File: src/rtl/bus_arbiter_rr_if.sv
// Request/grant bundle shared by the four bus masters and the round-robin arbiter.
// The master side drives requests, strobes and slave ready; the arbiter (slave side) drives grants and status.
interface bus_arbiter_rr_if;
  logic [3:0] mReq_;
  logic [3:0] mAs_;
  logic       sRdy_;
  logic [3:0] mGrnt_;
  logic [1:0] owner;
  logic       ownerValid;
  logic       busErr;
  logic [1:0] errMaster;

  modport master (
    output mReq_, mAs_, sRdy_,
    input  mGrnt_, owner, ownerValid, busErr, errMaster
  );

  modport slave (
    input  mReq_, mAs_, sRdy_,
    output mGrnt_, owner, ownerValid, busErr, errMaster
  );
endinterface

File: src/rtl/bus_arbiter_rr.sv
// Four-master round-robin bus arbiter with a hung-transaction watchdog and optional hold-limit preemption.
// Grants are active low and registered; a timeout drops the grant and pulses busErr for one cycle.
module bus_arbiter_rr #(
  parameter int unsigned TIMEOUT  = 255,
  parameter int unsigned TO_W     = 8,
  parameter int unsigned MAX_HOLD = 0,
  parameter int unsigned HOLD_W   = 8
) (
  input logic             clk,
  input logic             reset_,
  bus_arbiter_rr_if.slave bus
);

  typedef enum logic [1:0] {
    IDLE,
    OWN,
    ERR
  } state_t;

  // Returns {found, index}: first requester strictly after last, wrapping around.
  function automatic logic [2:0] rr_pick(input logic [3:0] req, input logic [1:0] last);
    logic [2:0] res;
    logic [1:0] idx;
    res = 3'b000;
    for (int k = 1; k <= 4; k++) begin
      idx = last + 2'(k);
      if (!res[2] && req[idx]) begin
        res = {1'b1, idx};
      end
    end
    return res;
  endfunction

  state_t            state_q, state_d;
  logic [1:0]        last_q, last_d;
  logic [1:0]        owner_q, owner_d;
  logic              valid_q, valid_d;
  logic [3:0]        grnt_q, grnt_d;
  logic              bus_err_q, bus_err_d;
  logic [1:0]        err_master_q, err_master_d;
  logic [TO_W-1:0]   to_cnt_q, to_cnt_d;
  logic [HOLD_W-1:0] hold_cnt_q, hold_cnt_d;

  logic [3:0] req;
  logic [3:0] others;
  logic       owner_req;
  logic       owner_as;
  logic       stalled;
  logic       to_limit;
  logic       hold_sat;
  logic       hold_expired;
  logic [2:0] pick_any;
  logic [2:0] pick_oth;
  logic       take;
  logic [1:0] take_idx;

  always_comb begin
    req          = ~bus.mReq_;
    others       = req & ~(4'b0001 << owner_q);
    owner_req    = req[owner_q];
    owner_as     = ~bus.mAs_[owner_q];
    stalled      = owner_as & bus.sRdy_;
    to_limit     = (32'(to_cnt_q) == (TIMEOUT - 1));
    hold_sat     = &hold_cnt_q;
    hold_expired = (MAX_HOLD != 0) && (32'(hold_cnt_q) >= MAX_HOLD);
    pick_any     = rr_pick(req, last_q);
    pick_oth     = rr_pick(others, last_q);
  end

  always_comb begin
    state_d      = state_q;
    last_d       = last_q;
    owner_d      = owner_q;
    valid_d      = valid_q;
    grnt_d       = grnt_q;
    bus_err_d    = 1'b0;
    err_master_d = err_master_q;
    to_cnt_d     = to_cnt_q;
    hold_cnt_d   = hold_cnt_q;
    take         = 1'b0;
    take_idx     = 2'd0;

    case (state_q)
      IDLE: begin
        if (pick_any[2]) begin
          take     = 1'b1;
          take_idx = pick_any[1:0];
          state_d  = OWN;
        end
      end
      OWN: begin
        if (!owner_req) begin
          if (pick_oth[2]) begin
            take     = 1'b1;
            take_idx = pick_oth[1:0];
          end else begin
            state_d  = IDLE;
            grnt_d   = 4'b1111;
            valid_d  = 1'b0;
            to_cnt_d = '0;
          end
        end else if (stalled && to_limit) begin
          state_d      = ERR;
          grnt_d       = 4'b1111;
          valid_d      = 1'b0;
          bus_err_d    = 1'b1;
          err_master_d = owner_q;
          last_d       = owner_q;
          to_cnt_d     = '0;
        end else if (hold_expired && !owner_as && pick_oth[2]) begin
          // Preemption only between transactions, never with the strobe low.
          take     = 1'b1;
          take_idx = pick_oth[1:0];
        end else begin
          to_cnt_d   = stalled ? to_cnt_q + 1'b1 : '0;
          hold_cnt_d = hold_sat ? hold_cnt_q : hold_cnt_q + 1'b1;
        end
      end
      ERR: begin
        state_d = IDLE;
      end
      default: begin
        state_d = IDLE;
      end
    endcase

    if (take) begin
      grnt_d     = ~(4'b0001 << take_idx);
      owner_d    = take_idx;
      valid_d    = 1'b1;
      last_d     = take_idx;
      to_cnt_d   = '0;
      hold_cnt_d = '0;
    end
  end

  // Pointer resets to 3 so master 0 is first in line after reset.
  always_ff @(posedge clk or negedge reset_) begin
    if (!reset_) begin
      state_q      <= IDLE;
      last_q       <= 2'd3;
      owner_q      <= 2'd0;
      valid_q      <= 1'b0;
      grnt_q       <= 4'b1111;
      bus_err_q    <= 1'b0;
      err_master_q <= 2'd0;
      to_cnt_q     <= '0;
      hold_cnt_q   <= '0;
    end else begin
      state_q      <= state_d;
      last_q       <= last_d;
      owner_q      <= owner_d;
      valid_q      <= valid_d;
      grnt_q       <= grnt_d;
      bus_err_q    <= bus_err_d;
      err_master_q <= err_master_d;
      to_cnt_q     <= to_cnt_d;
      hold_cnt_q   <= hold_cnt_d;
    end
  end

  assign bus.mGrnt_     = grnt_q;
  assign bus.owner      = owner_q;
  assign bus.ownerValid = valid_q;
  assign bus.busErr     = bus_err_q;
  assign bus.errMaster  = err_master_q;

endmodule

File: src/flat_wrapper.sv
// flat-port wrapper written by rule: the top's interface ports become plain ports
module bus_arbiter_rr_flat 
#(
  parameter int unsigned TIMEOUT  = 255,
  parameter int unsigned TO_W     = 8,
  parameter int unsigned MAX_HOLD = 0,
  parameter int unsigned HOLD_W   = 8
)
  (clk, reset_, bus_mReq_, bus_mAs_, bus_sRdy_, bus_mGrnt_, bus_owner, bus_ownerValid, bus_busErr, bus_errMaster);
  bus_arbiter_rr_if bus_i ();
  input logic clk;
  input logic reset_;
  input wire logic [$bits(bus_i.mReq_)-1:0] bus_mReq_;
  input wire logic [$bits(bus_i.mAs_)-1:0] bus_mAs_;
  input wire logic [$bits(bus_i.sRdy_)-1:0] bus_sRdy_;
  output wire logic [$bits(bus_i.mGrnt_)-1:0] bus_mGrnt_;
  output wire logic [$bits(bus_i.owner)-1:0] bus_owner;
  output wire logic [$bits(bus_i.ownerValid)-1:0] bus_ownerValid;
  output wire logic [$bits(bus_i.busErr)-1:0] bus_busErr;
  output wire logic [$bits(bus_i.errMaster)-1:0] bus_errMaster;
  assign bus_i.mReq_ = bus_mReq_;
  assign bus_i.mAs_ = bus_mAs_;
  assign bus_i.sRdy_ = bus_sRdy_;
  assign bus_mGrnt_ = bus_i.mGrnt_;
  assign bus_owner = bus_i.owner;
  assign bus_ownerValid = bus_i.ownerValid;
  assign bus_busErr = bus_i.busErr;
  assign bus_errMaster = bus_i.errMaster;
  bus_arbiter_rr #(.TIMEOUT(TIMEOUT), .TO_W(TO_W), .MAX_HOLD(MAX_HOLD), .HOLD_W(HOLD_W)) u_core (.clk(clk), .reset_(reset_), .bus(bus_i));
endmodule
File: config.mk
export PLATFORM = ihp-sg13g2
export DESIGN_NAME = bus_arbiter_rr_flat
export DESIGN_NICKNAME = d
export VERILOG_FILES = /design/src/rtl/bus_arbiter_rr_if.sv /design/src/rtl/bus_arbiter_rr.sv /design/src/flat_wrapper.sv
export SDC_FILE = /design/constraint.sdc
export NUM_CORES = 1
export LEC_CHECK = 0
export BUFFER_PORTS_ARGS = -buffer_cell sg13g2_buf_4
export CELL_PAD_IN_SITES_DETAIL_PLACEMENT = 1
export CELL_PAD_IN_SITES_GLOBAL_PLACEMENT = 1
export CORE_MARGIN = 35
export CORE_UTILIZATION = 49
export CTS_CLUSTER_DIAMETER = 150
export DETAILED_ROUTE_END_ITERATION = 8
export PLACE_DENSITY = 0.94
export SLEW_MARGIN = 20
export SYNTH_ARGS = -nofsm -noshare
export SYNTH_HDL_FRONTEND = slang
export SYNTH_SLANG_ARGS = --single-unit
File: constraint.sdc
create_clock -name clk -period 2.1 [get_ports clk]
set_clock_uncertainty 0.05 [all_clocks]
set_input_delay 0.21 -clock clk [delete_from_list [all_inputs] [get_ports clk]]
set_output_delay 0.21 -clock clk [all_outputs]
set_load 0.1 [all_outputs]
==> flow_metrics.py, run 1 <==
metrics = {
    "status": {
        "status": "finished clean",
    },
    "logic_synthesis": {
        "synth_largest_area_cell": "dfrbpq_1",
        "synth.yosys.warnings": 1,
        "netlist-cell-type-count": 33,
        "mapped_avg_cell_area_um2": 15.6,
        "synthTopCellsByArea": "dfrbpq_1 (42%), o21ai_1 (5.0%), nand2_1 (4.3%)",
        "synth-main-ff-cell": "dfrbpq_1",
        "synth_seq_cells": 22,
        "synthDominantCellAreaShare_pct": 42.2,
        "syn_area_um2": 2560,
        "syn_inst": 164,
        "share_of_synthesized_area_occupied_by_flip_flops_and_latches_pct": 42.2,
        "synth_fp_nets": 175,
    },
    "drt": {
        "firstDrtPassIters": 4,
        "detail_route.wl_per_cell_um": 29.4,
        "drt_iter0_markers": 87,
        "ant_nets": 0,
        "remaining_drc_errors": 0,
        "wl_mm": 5.70,
        "vias_per_cell": 6.35,
        "num_vias": 1232,
    },
    "timing": {
        "finalHoldViolCount": 0,
        "final-setup-viol-count": 0,
        "max_fanout_violation_count": 0,
        "fin_crit_sh_pct": 75.5,
        "slew_headroom_pct": 83.7,
        "final.min_clock_period_ns": 1.58,
        "worst_hold_slack_after_final_layout_ns": 0.183,
        "grt_setup_unrepaired": "false",
        "max_freq_mhz": 631,
        "setup-tns-final_ns": 0,
        "worst_slew_pin_slew_ns": 0.408,
        "finalMaxSlewViolations": 0,
    },
    "global_routing": {
        "globalRouteOverflowTotal": 0,
        "grt_pass1_vias": 1270,
        "grt_util_all_layers_pct": 3.85,
        "pin_count_of_the_biggest_net_entering_global_routing": 9,
        "wire_length_of_the_first_global_routing_pass_mm": 8.76,
        "grt_antenna_before_repair": 0,
    },
    "clock_network": {
        "cts.repair.resized": 0,
        "post-cts-setup-buffer-count": 0,
        "clk_pin_slew_worst_paths_ns": 0.04,
        "cts-buffers-inserted": 5,
        "htreeDepth": 2,
        "cts.hold.buffers_added": 0,
        "sinks_on_clock_net": 22,
        "cts_max_path_buffers": 2,
        "cts.root.buffer_cell": "buf_4",
        "worstSkewPairLatency_ns": 0.19,
        "cts_tree": "done",
    },
    "worst_setup_path": {
        "r2r_slack_ns": 0.52,
        "worst-path-buf-inv": 1,
        "timing_startpoint_of_the_critical_path": "u_core.bus.owner[0]$_DFFE_PN0P_",
        "required_ns": 2.10,
        "timing.rr.end": "u_core.last_q[1]$_DFFE_PN1P_",
        "kind_of_launch_point_of_the_worst_setup_path": "register",
        "critPathArrivalTime_ns": 1.59,
        "worst-setup-path-type": "reg2reg",
        "timing.critical_path.slowest_cell_delay_ns": 0.32,
        "crit_path_cell_trace": "buf_1 > nand2b_1 > nand4_1 > and2_2 > nor4_2 > a21oi_1 > o21ai_1",
        "timing.critical_path.to_type": "register",
        "crit_fanout": 7,
        "regToRegStartpoint": "u_core.bus.owner[0]$_DFFE_PN0P_",
        "crit_end": "u_core.last_q[1]$_DFFE_PN1P_",
        "worstSetupPathDepth": 7,
        "slowest_stage": "nor4_2",
        "timing.reg2reg.worst_path_depth": 7,
        "cpLargestDelayFamily": "simple AND/OR/NAND/NOR gates",
    },
    "place": {
        "gp_routability_congestion": 0.514,
        "hpwl_after_dpl_mm": 4.73,
        "place.detailed.instances": 187,
        "buffer_ports.inserted": 20,
    },
    "final_layout": {
        "layout_common_cells": "buf_4 (25), dfrbpq_1 (22), nand2_1 (15)",
        "antenna-diode-count": 0,
        "stdcell_count": 194,
        "syn_to_final_growth_pct": 12.3,
        "final_common_cell": "buf_4",
        "finish.utilization_pct": 58.6,
        "final_nets": 205,
        "post_route_cells_drive_above_1_share_pct": 16.5,
    },
    "pwr": {
        "static-leakage-power_nw": 118,
        "power-per-cell-area_nw_per_um2": 632,
        "vdd_ir_drop_max_mv": 5.57,
    },
    "die": {
        "tap-cell-count": 0,
        "floorplan.die.width_um": 142,
        "floorplan.initialDensity_pct": 52.2,
        "die-height_um": 142,
        "dieArea_um2": 20200,
        "rows": 18,
        "placeableCoreArea_um2": 4900,
        "ios": 21,
    },
    "min_path": {
        "hold_path.class": "in2async",
    },
    "job": {
        "max_cap_violations": 0,
    },
}
-- kinds of logic (layout without fill, tap and decap cells) --
| group | after synthesis | count (layout) | synth area share (%) |
|---|---|---|---|
| and+or+nand+nor | 77 | 77 | 27.8 |
| AOI/OAI and AO/OA | 30 | 30 | 11.6 |
| muxes | 7 | 7 | 5.89 |
| buffers and inverters | 20 | 50 | 8.02 |
| DFF | 22 | 22 | 42.2 |
| xor gates and xnor gates | 8 | 8 | 4.54 |
-- layout make-up --
| cell class | count | area, µm² |
|---|---|---|
| fillers | 352 | 2030 |
| multi-input cells | 122 | 1270 |
| flip-flops and latches | 22 | 1080 |
| repair buffers | 30 | 363 |
| clock buffers | 5 | 72.6 |
| inverters | 13 | 72.6 |
| clock inverters | 2 | 10.9 |
-- worst register-to-register path, stage by stage, from the launching register on --
cell      delay, ns
dfrbpq_1       0.23
buf_1          0.17
nand2b_1       0.11
nand4_1        0.15
and2_2         0.14
nor4_2         0.32
a21oi_1        0.16
o21ai_1        0.12
-- synthesized netlist by cell type, types with 3 or more instances --
library cell,count
a21oi_1,10
a221oi_1,3
and2_1,3
buf_2,3
dfrbpq_1,22
inv_1,12
mux2_1,4
nand2_1,15
nand2b_1,6
nand3_1,9
nand4_1,5
nor2_1,13
nor2b_1,6
nor3_1,5
o21ai_1,14
or4_1,3
xnor2_1,5
xor2_1,3
-- registers in the layout (all words and copies together), names as in the netlist --
signal	count
u_core.bus.errMaster	2
u_core.bus.owner	2
u_core.bus.busErr	1
u_core.bus.mGrnt_	4
u_core.state_q	2
u_core.last_q	2
u_core.bus.ownerValid	1
u_core.to_cnt_q	8
-- per-stage QoR --
step                power [mW]  setup slack (ns)  cell area (µm²)
floorplan                 1.47             0.463             2560
global placement          1.60             0.661             2790
detailed placement        1.64             0.558             2790
CTS                       1.82             0.539             2870
global route              1.91             0.423             2870
finish                    1.81             0.515             2870
-- routing by layer --
layer | global-route usage (%) | part of all wire (%) | vias up | routed length (µm)
Metal5 | 0 | 0 | - | 0
Metal3 | 5.72 | 41 | 17 | 2330
Metal4 | 0 | 1.4 | 0 | 80
Metal1 | - | - | 646 | -
Metal2 | 10.1 | 58 | 569 | 3290
-- worst min-delay path by stage --
stage	slack (ns)	end	startpoint	cells past startpoint
floorplan	0.22	u_core.bus.mGrnt_[0]$_DFFE_PN1P_	u_core.bus.mGrnt_[0]$_DFFE_PN1P_	2
global placement	0.23	u_core.bus.mGrnt_[1]$_DFFE_PN1P_	u_core.bus.mGrnt_[1]$_DFFE_PN1P_	2
detailed placement	0.23	u_core.bus.mGrnt_[1]$_DFFE_PN1P_	u_core.bus.mGrnt_[1]$_DFFE_PN1P_	2
CTS	0.18	u_core.bus.errMaster[0]$_DFFE_PN0P_	reset_	1
global route	0.18	u_core.bus.errMaster[0]$_DFFE_PN0P_	reset_	1
finish	0.18	u_core.bus.errMaster[0]$_DFFE_PN0P_	reset_	1
-- report_power, final --
group	switching [mW]	total (mW)	internal [mW]
combinational	0.560	0.838	0.278
sequential	0.0738	0.791	0.717
clock	0.0937	0.184	0.0907
Power figures use the tool's default switching activity.
==> run 2: changes to the inputs <==
--- a/config.mk
+++ b/config.mk
@@ -9,10 +9,10 @@
 export CELL_PAD_IN_SITES_DETAIL_PLACEMENT = 1
 export CELL_PAD_IN_SITES_GLOBAL_PLACEMENT = 1
 export CORE_MARGIN = 35
-export CORE_UTILIZATION = 49
+export CORE_UTILIZATION = 41
 export CTS_CLUSTER_DIAMETER = 150
 export DETAILED_ROUTE_END_ITERATION = 8
-export PLACE_DENSITY = 0.94
+export PLACE_DENSITY = 0.85
 export SLEW_MARGIN = 20
 export SYNTH_ARGS = -nofsm -noshare
 export SYNTH_HDL_FRONTEND = slang
==> constraint.sdc (replaced) <==
create_clock -name clk -period 1.39 [get_ports clk]
set_clock_uncertainty 0.05 [all_clocks]
set_input_delay 0.139 -clock clk [delete_from_list [all_inputs] [get_ports clk]]
set_output_delay 0.139 -clock clk [all_outputs]
set_load 0.1 [all_outputs]
==> flow_metrics.py, run 2 (synthesized netlist as in run 1, its figures left out) <==
metrics = {
    "status": {
        "status": "finished clean",
    },
    "global_routing": {
        "globalRouteOverflowTotal": 0,
        "grt_util_all_layers_pct": 3.49,
        "wire_length_of_the_first_global_routing_pass_mm": 8.76,
        "grt_antenna_before_repair": 0,
        "grt_pass1_vias": 1347,
        "pin_count_of_the_biggest_net_entering_global_routing": 9,
    },
    "clock_network": {
        "clk_pin_slew_worst_paths_ns": 0.05,
        "htreeDepth": 2,
        "cts_tree": "done",
        "cts.hold.buffers_added": 0,
        "cts_max_path_buffers": 2,
        "sinks_on_clock_net": 22,
        "worstSkewPairLatency_ns": 0.20,
        "cts-buffers-inserted": 5,
        "cts.root.buffer_cell": "buf_4",
    },
    "timing": {
        "worst_slew_pin_slew_ns": 0.278,
        "slew_headroom_pct": 88.9,
        "finalMaxSlewViolations": 0,
        "finalHoldViolCount": 0,
        "max_fanout_violation_count": 0,
        "setup-tns-final_ns": 0,
        "max_freq_mhz": 727,
        "final-setup-viol-count": 0,
        "final.min_clock_period_ns": 1.38,
        "fin_crit_sh_pct": 98.9,
    },
    "worst_setup_path": {
        "critPathMostFrequentCell": "buf_1",
        "crit_path_cell_trace": "nand3_1 > or4_1 > buf_1 > nor4_2 > buf_1 > buf_2 > mux2_2",
        "timing.critical_path.to_type": "register",
        "critPathArrivalTime_ns": 1.41,
        "worst-setup-path-type": "reg2reg",
        "required_ns": 1.42,
        "kind_of_launch_point_of_the_worst_setup_path": "register",
        "crit_fanout": 4,
        "slowest_stage": "or4_1",
        "timing.critical_path.slowest_cell_delay_ns": 0.26,
    },
    "drt": {
        "num_vias": 1403,
        "remaining_drc_errors": 0,
        "firstDrtPassIters": 4,
        "vias_per_cell": 6.32,
        "ant_nets": 0,
        "detail_route.wl_per_cell_um": 27.0,
        "drt_iter0_markers": 151,
        "wl_mm": 6.00,
    },
    "pwr": {
        "total_power_mw": 2.87,
        "power-per-cell-area_nw_per_um2": 924,
        "power.internal_mw": 1.73,
        "netSwitchingPower_mw": 1.15,
        "clock_power_share_pct": 10.2,
        "seq_power_share_pct": 42.5,
        "combinationalPowerShare_pct": 47.3,
        "vdd_ir_drop_max_mv": 10.8,
        "static-leakage-power_nw": 168,
        "switching_share_pct": 39.9,
    },
    "die": {
        "dieArea_um2": 22200,
        "rows": 20,
        "floorplan.die.width_um": 149,
        "die-height_um": 149,
        "tap-cell-count": 0,
        "placeableCoreArea_um2": 5950,
        "floorplan.initialDensity_pct": 43.0,
        "ios": 21,
    },
    "final_layout": {
        "layout_common_cells": "buf_1 (34), buf_4 (26), dfrbpq_1 (17)",
        "final_nets": 232,
        "syn_to_final_growth_pct": 21.6,
        "registers.top_by_ff_count": "u_core.to_cnt_q",
        "largest_register_ffs": 8,
        "antenna-diode-count": 0,
        "post_route_cells_drive_above_1_share_pct": 19.8,
        "final_common_cell": "buf_1",
    },
    "job": {
        "max_cap_violations": 0,
    },
    "place": {
        "hpwl_after_dpl_mm": 4.53,
        "gp_routability_congestion": 0.508,
        "buffer_ports.inserted": 20,
    },
    "min_path": {
        "hold_path.class": "in2async",
    },
}
==> run 2: cell type report <==
type / instances / area (µm²)
fill: 425 / 2840
multi-input combinational: 122 / 1290
sequential: 22 / 1090
timing repair buffer: 57 / 572
clock buffer: 6 / 79.8
inverter: 13 / 72.6
clock inverter: 2 / 10.9
==> run 2: power groups by stage <==
stage	logic [mW]	registers (mW)	clock network, mW
2_1_floorplan	0.914	1.31	0
3_3_place_gp	1.21	1.22	0
3_5_place_dp	1.26	1.23	0
4_1_cts	1.28	1.22	0.293
5_1_grt	1.47	1.23	0.326
6_report	1.36	1.22	0.293
==> run 2: what timing repair did <==
action	4_1_cts	5_1_grt
pin swaps	2	10
setup buffers	4	17
setup endpoints to repair	12	15
gates resized for setup	0	7
==> run 2: worst paths after layout <==
kind | startpoint | end | slack [ns] | depth (start not counted)
hold reg to reg | u_core.bus.mGrnt_[3]$_DFFE_PN1P_ | u_core.bus.mGrnt_[3]$_DFFE_PN1P_ | 0.24 | 2
max in group asynchronous | reset_ | u_core.bus.mGrnt_[1]$_DFFE_PN1P_ | 0.95 | 2
min in group clk | bus_sRdy_ | u_core.state_q[1]$_DFFE_PN0P_ | 0.24 | 4
hold / removal | reset_ | u_core.to_cnt_q[1]$_DFFE_PN0P_ | 0.09 | 1
setup reg to reg | u_core.to_cnt_q[1]$_DFFE_PN0P_ | u_core.bus.errMaster[0]$_DFFE_PN0P_ | 0.01 | 7
setup / recovery | u_core.to_cnt_q[1]$_DFFE_PN0P_ | u_core.bus.errMaster[0]$_DFFE_PN0P_ | 0.01 | 7
==> run 2: layer usage <==
metal	global-route usage, %	wire length [µm]
Metal2	9.04	3390
Metal3	5.28	2410
Metal4	0.0202	185
Metal5	0	12
==> run 2: through the flow <==
step / instances / util [%] / hold slack, ns / area [µm²] / worst slack, ns
after global placement: 193 / 47.7 / 0.228 / 2840 / 0.0354
after CTS: 205 / 49.8 / 0.0933 / 2960 / 0.00709
after floorplan: 164 / - / 0.186 / 2560 / -0.0159
after detailed placement: 193 / 47.7 / 0.233 / 2840 / -0.0345
after global routing: 222 / 52.3 / 0.0741 / 3110 / -0.0662
final: 222 / 52.3 / 0.0916 / 3110 / 0.0146
==> run 2: worst max-delay path: cells and delay by family (launching register included) <==
kind / cells / cell delay (ns)
buf+inv: 3 / 0.29
flops: 1 / 0.22
mux: 1 / 0.17
simple gates: 3 / 0.53
==> run 3: changes to the inputs <==
--- a/config.mk
+++ b/config.mk
@@ -9,10 +9,11 @@
 export CELL_PAD_IN_SITES_DETAIL_PLACEMENT = 1
 export CELL_PAD_IN_SITES_GLOBAL_PLACEMENT = 1
 export CORE_MARGIN = 35
-export CORE_UTILIZATION = 41
+export CORE_UTILIZATION = 45
 export CTS_CLUSTER_DIAMETER = 150
 export DETAILED_ROUTE_END_ITERATION = 8
-export PLACE_DENSITY = 0.85
+export PLACE_DENSITY = 0.88
+export SKIP_LAST_GASP = 1
 export SLEW_MARGIN = 20
 export SYNTH_ARGS = -nofsm -noshare
 export SYNTH_HDL_FRONTEND = slang
==> constraint.sdc (replaced) <==
create_clock -name clk -period 1.5 [get_ports clk]
set_clock_uncertainty 0.05 [all_clocks]
set_input_delay 0.15 -clock clk [delete_from_list [all_inputs] [get_ports clk]]
set_output_delay 0.15 -clock clk [all_outputs]
set_load 0.1 [all_outputs]
==> flow_metrics.py, run 3 (synthesized netlist as in run 1, its figures left out) <==
metrics = {
    "final_layout": {
        "fin_area_um2": 2940,
        "registers.top_by_ff_count": "u_core.to_cnt_q",
        "regArea_um2": 1080,
        "final_common_cell": "buf_4",
        "layout_common_cells": "buf_4 (26), dfrbpq_1 (20), inv_1 (14), nand2_1 (14), o21ai_1 (14)",
        "finish.utilization_pct": 54.7,
        "stdcell_count": 199,
        "multi_input_comb_area_um2": 1280,
        "syn_to_final_growth_pct": 15.0,
        "post_route_cells_drive_above_1_share_pct": 19.1,
        "final_nets": 210,
        "nFillCells": 389,
        "antenna-diode-count": 0,
        "largest_register_ffs": 8,
    },
    "die": {
        "tap-cell-count": 0,
        "dieArea_um2": 21100,
        "floorplan.initialDensity_pct": 47.5,
        "rows": 19,
        "die-height_um": 145,
        "ios": 21,
        "floorplan.die.width_um": 145,
        "placeableCoreArea_um2": 5380,
    },
    "drt": {
        "vias_per_cell": 6.57,
        "wl_mm": 5.64,
        "detail_route.wl_per_cell_um": 28.3,
        "firstDrtPassIters": 4,
        "drt_iter0_markers": 70,
        "ant_nets": 0,
        "num_vias": 1307,
        "remaining_drc_errors": 0,
    },
    "worst_setup_path": {
        "timing_startpoint_of_the_critical_path": "u_core.bus.owner[0]$_DFFE_PN0P_",
        "cpLargestDelayFamily": "compound AO/OA/AOI/OAI gates",
        "required_ns": 1.52,
        "worst-setup-path-type": "reg2reg",
        "worst-path-buf-inv": 3,
        "r2r_slack_ns": 0.1,
        "regToRegStartpoint": "u_core.bus.owner[0]$_DFFE_PN0P_",
        "timing.critical_path.to_type": "register",
        "crit_end": "u_core.last_q[1]$_DFFE_PN1P_",
        "critPathArrivalTime_ns": 1.43,
        "kind_of_launch_point_of_the_worst_setup_path": "register",
        "crit_path_cell_trace": "buf_1 > buf_1 > a21oi_1 > a221oi_1 > a22oi_1 > inv_1 > o21ai_1",
        "timing.rr.end": "u_core.last_q[1]$_DFFE_PN1P_",
        "timing.reg2reg.worst_path_depth": 7,
        "timing.critical_path.slowest_cell_delay_ns": 0.23,
        "crit_fanout": 8,
        "critPathMostFrequentCell": "buf_1",
        "slowest_stage": "dfrbpq_2",
        "worstSetupPathDepth": 7,
    },
    "global_routing": {
        "grt_antenna_before_repair": 0,
        "grt_util_all_layers_pct": 3.56,
        "pin_count_of_the_biggest_net_entering_global_routing": 9,
        "globalRouteOverflowTotal": 0,
        "wire_length_of_the_first_global_routing_pass_mm": 8.72,
        "grt_pass1_vias": 1292,
    },
    "pwr": {
        "clock_power_share_pct": 10.0,
        "vdd_ir_drop_max_mv": 5.76,
        "netSwitchingPower_mw": 1.03,
        "static-leakage-power_nw": 145,
        "power-per-cell-area_nw_per_um2": 880,
        "switching_share_pct": 39.7,
        "seq_power_share_pct": 43.3,
        "combinationalPowerShare_pct": 46.7,
        "power.internal_mw": 1.56,
        "total_power_mw": 2.59,
    },
    "clock_network": {
        "cts_tree": "done",
        "clk_pin_slew_worst_paths_ns": 0.05,
        "cts.hold.buffers_added": 0,
        "cts.root.buffer_cell": "buf_4",
        "worstSkewPairLatency_ns": 0.19,
        "cts-buffers-inserted": 5,
        "htreeDepth": 2,
        "sinks_on_clock_net": 22,
        "cts_max_path_buffers": 2,
    },
    "timing": {
        "finalHoldViolCount": 0,
        "grt_setup_unrepaired": "false",
        "slew_headroom_pct": 88.8,
        "fin_crit_sh_pct": 93.7,
        "worst_slew_pin_slew_ns": 0.281,
        "max_fanout_violation_count": 0,
        "setup-tns-final_ns": 0,
        "max_freq_mhz": 712,
        "final.min_clock_period_ns": 1.40,
        "finalMaxSlewViolations": 0,
        "final-setup-viol-count": 0,
    },
    "place": {
        "gp_routability_congestion": 0.506,
        "dpl-instance-area_um2": 2800,
        "hpwl_after_dpl_mm": 4.43,
        "place.detailed.instances": 188,
        "buffer_ports.inserted": 20,
    },
    "min_path": {
        "hold_path.class": "in2async",
    },
    "job": {
        "max_cap_violations": 0,
    },
    "status": {
        "status": "finished clean",
    },
}
==> run 3: cell count changes in the layout (fill, tap and decap cells not counted) <==
cell,before,now
buf_8,0,1
a21oi_2,2,0
buf_2,3,1
dfrbpq_1,17,20
dfrbpq_2,5,2
buf_1,34,12
a21oi_1,8,10
==> run 3: area by class of cell <==
type / instances / share of cell area, %
multi-input combinational: 122 / 43.5
sequential: 22 / 36.8
timing repair buffer: 35 / 14.4
clock buffer: 5 / 2.47
inverter: 13 / 2.47
clock inverter: 2 / 0.370
==> run 3: how the worst min path moves through the flow <==
stage / end / cells after the start / slack (ns)
after detailed placement: u_core.bus.mGrnt_[1]$_DFFE_PN1P_ / 2 / 0.23
after global placement: u_core.bus.mGrnt_[3]$_DFFE_PN1P_ / 2 / 0.23
after global routing: u_core.bus.errMaster[1]$_DFFE_PN0P_ / 1 / 0.11
final: u_core.to_cnt_q[3]$_DFFE_PN0P_ / 1 / 0.12
after floorplan: u_core.bus.busErr$_DFF_PN0_ / 0 / 0.20
after CTS: u_core.bus.errMaster[1]$_DFFE_PN0P_ / 1 / 0.12
==> run 3: repair_timing <==
| action | CTS | global route |
|---|---|---|
| gates resized for setup | 0 | 1 |
| setup buffers | 0 | 4 |
| setup endpoints to repair | 0 | 11 |
==> run 3: metrics by stage <==
stage / worst slack, ns / hold WS (ns)
final: 0.0951 / 0.118
after global routing: 0.0144 / 0.105
after CTS: 0.0116 / 0.115
after detailed placement: 0.0236 / 0.233
after global placement: 0.120 / 0.228
after floorplan: 0.0574 / 0.197
==> run 3: worst reg2reg max path: cells and delay by family (launching register included) <==
kind                   cells  stage delay, ns
AOI/OAI and AO/OA          4            0.53
buffers and inverters      3            0.47
DFF                        1            0.23
==> run 3: metal layers <==
metal	wire length, µm	global-route usage, %	up-vias	share of wire, %
Metal5	0	0	-	0
Metal4	36	0	0	0.64
Metal3	2480	5.56	8	44
Metal2	3120	9.03	642	55
Metal1	-	-	657	-
==> run 3: power by group through the flow <==
| stage | combinational [mW] | sequential, mW | clock (mW) |
|---|---|---|---|
| after global routing | 1.31 | 1.13 | 0.290 |
| after floorplan | 0.847 | 1.21 | 0 |
| after detailed placement | 1.16 | 1.13 | 0 |
| after global placement | 1.13 | 1.12 | 0 |
| after CTS | 1.17 | 1.12 | 0.267 |
| final | 1.21 | 1.12 | 0.260 |
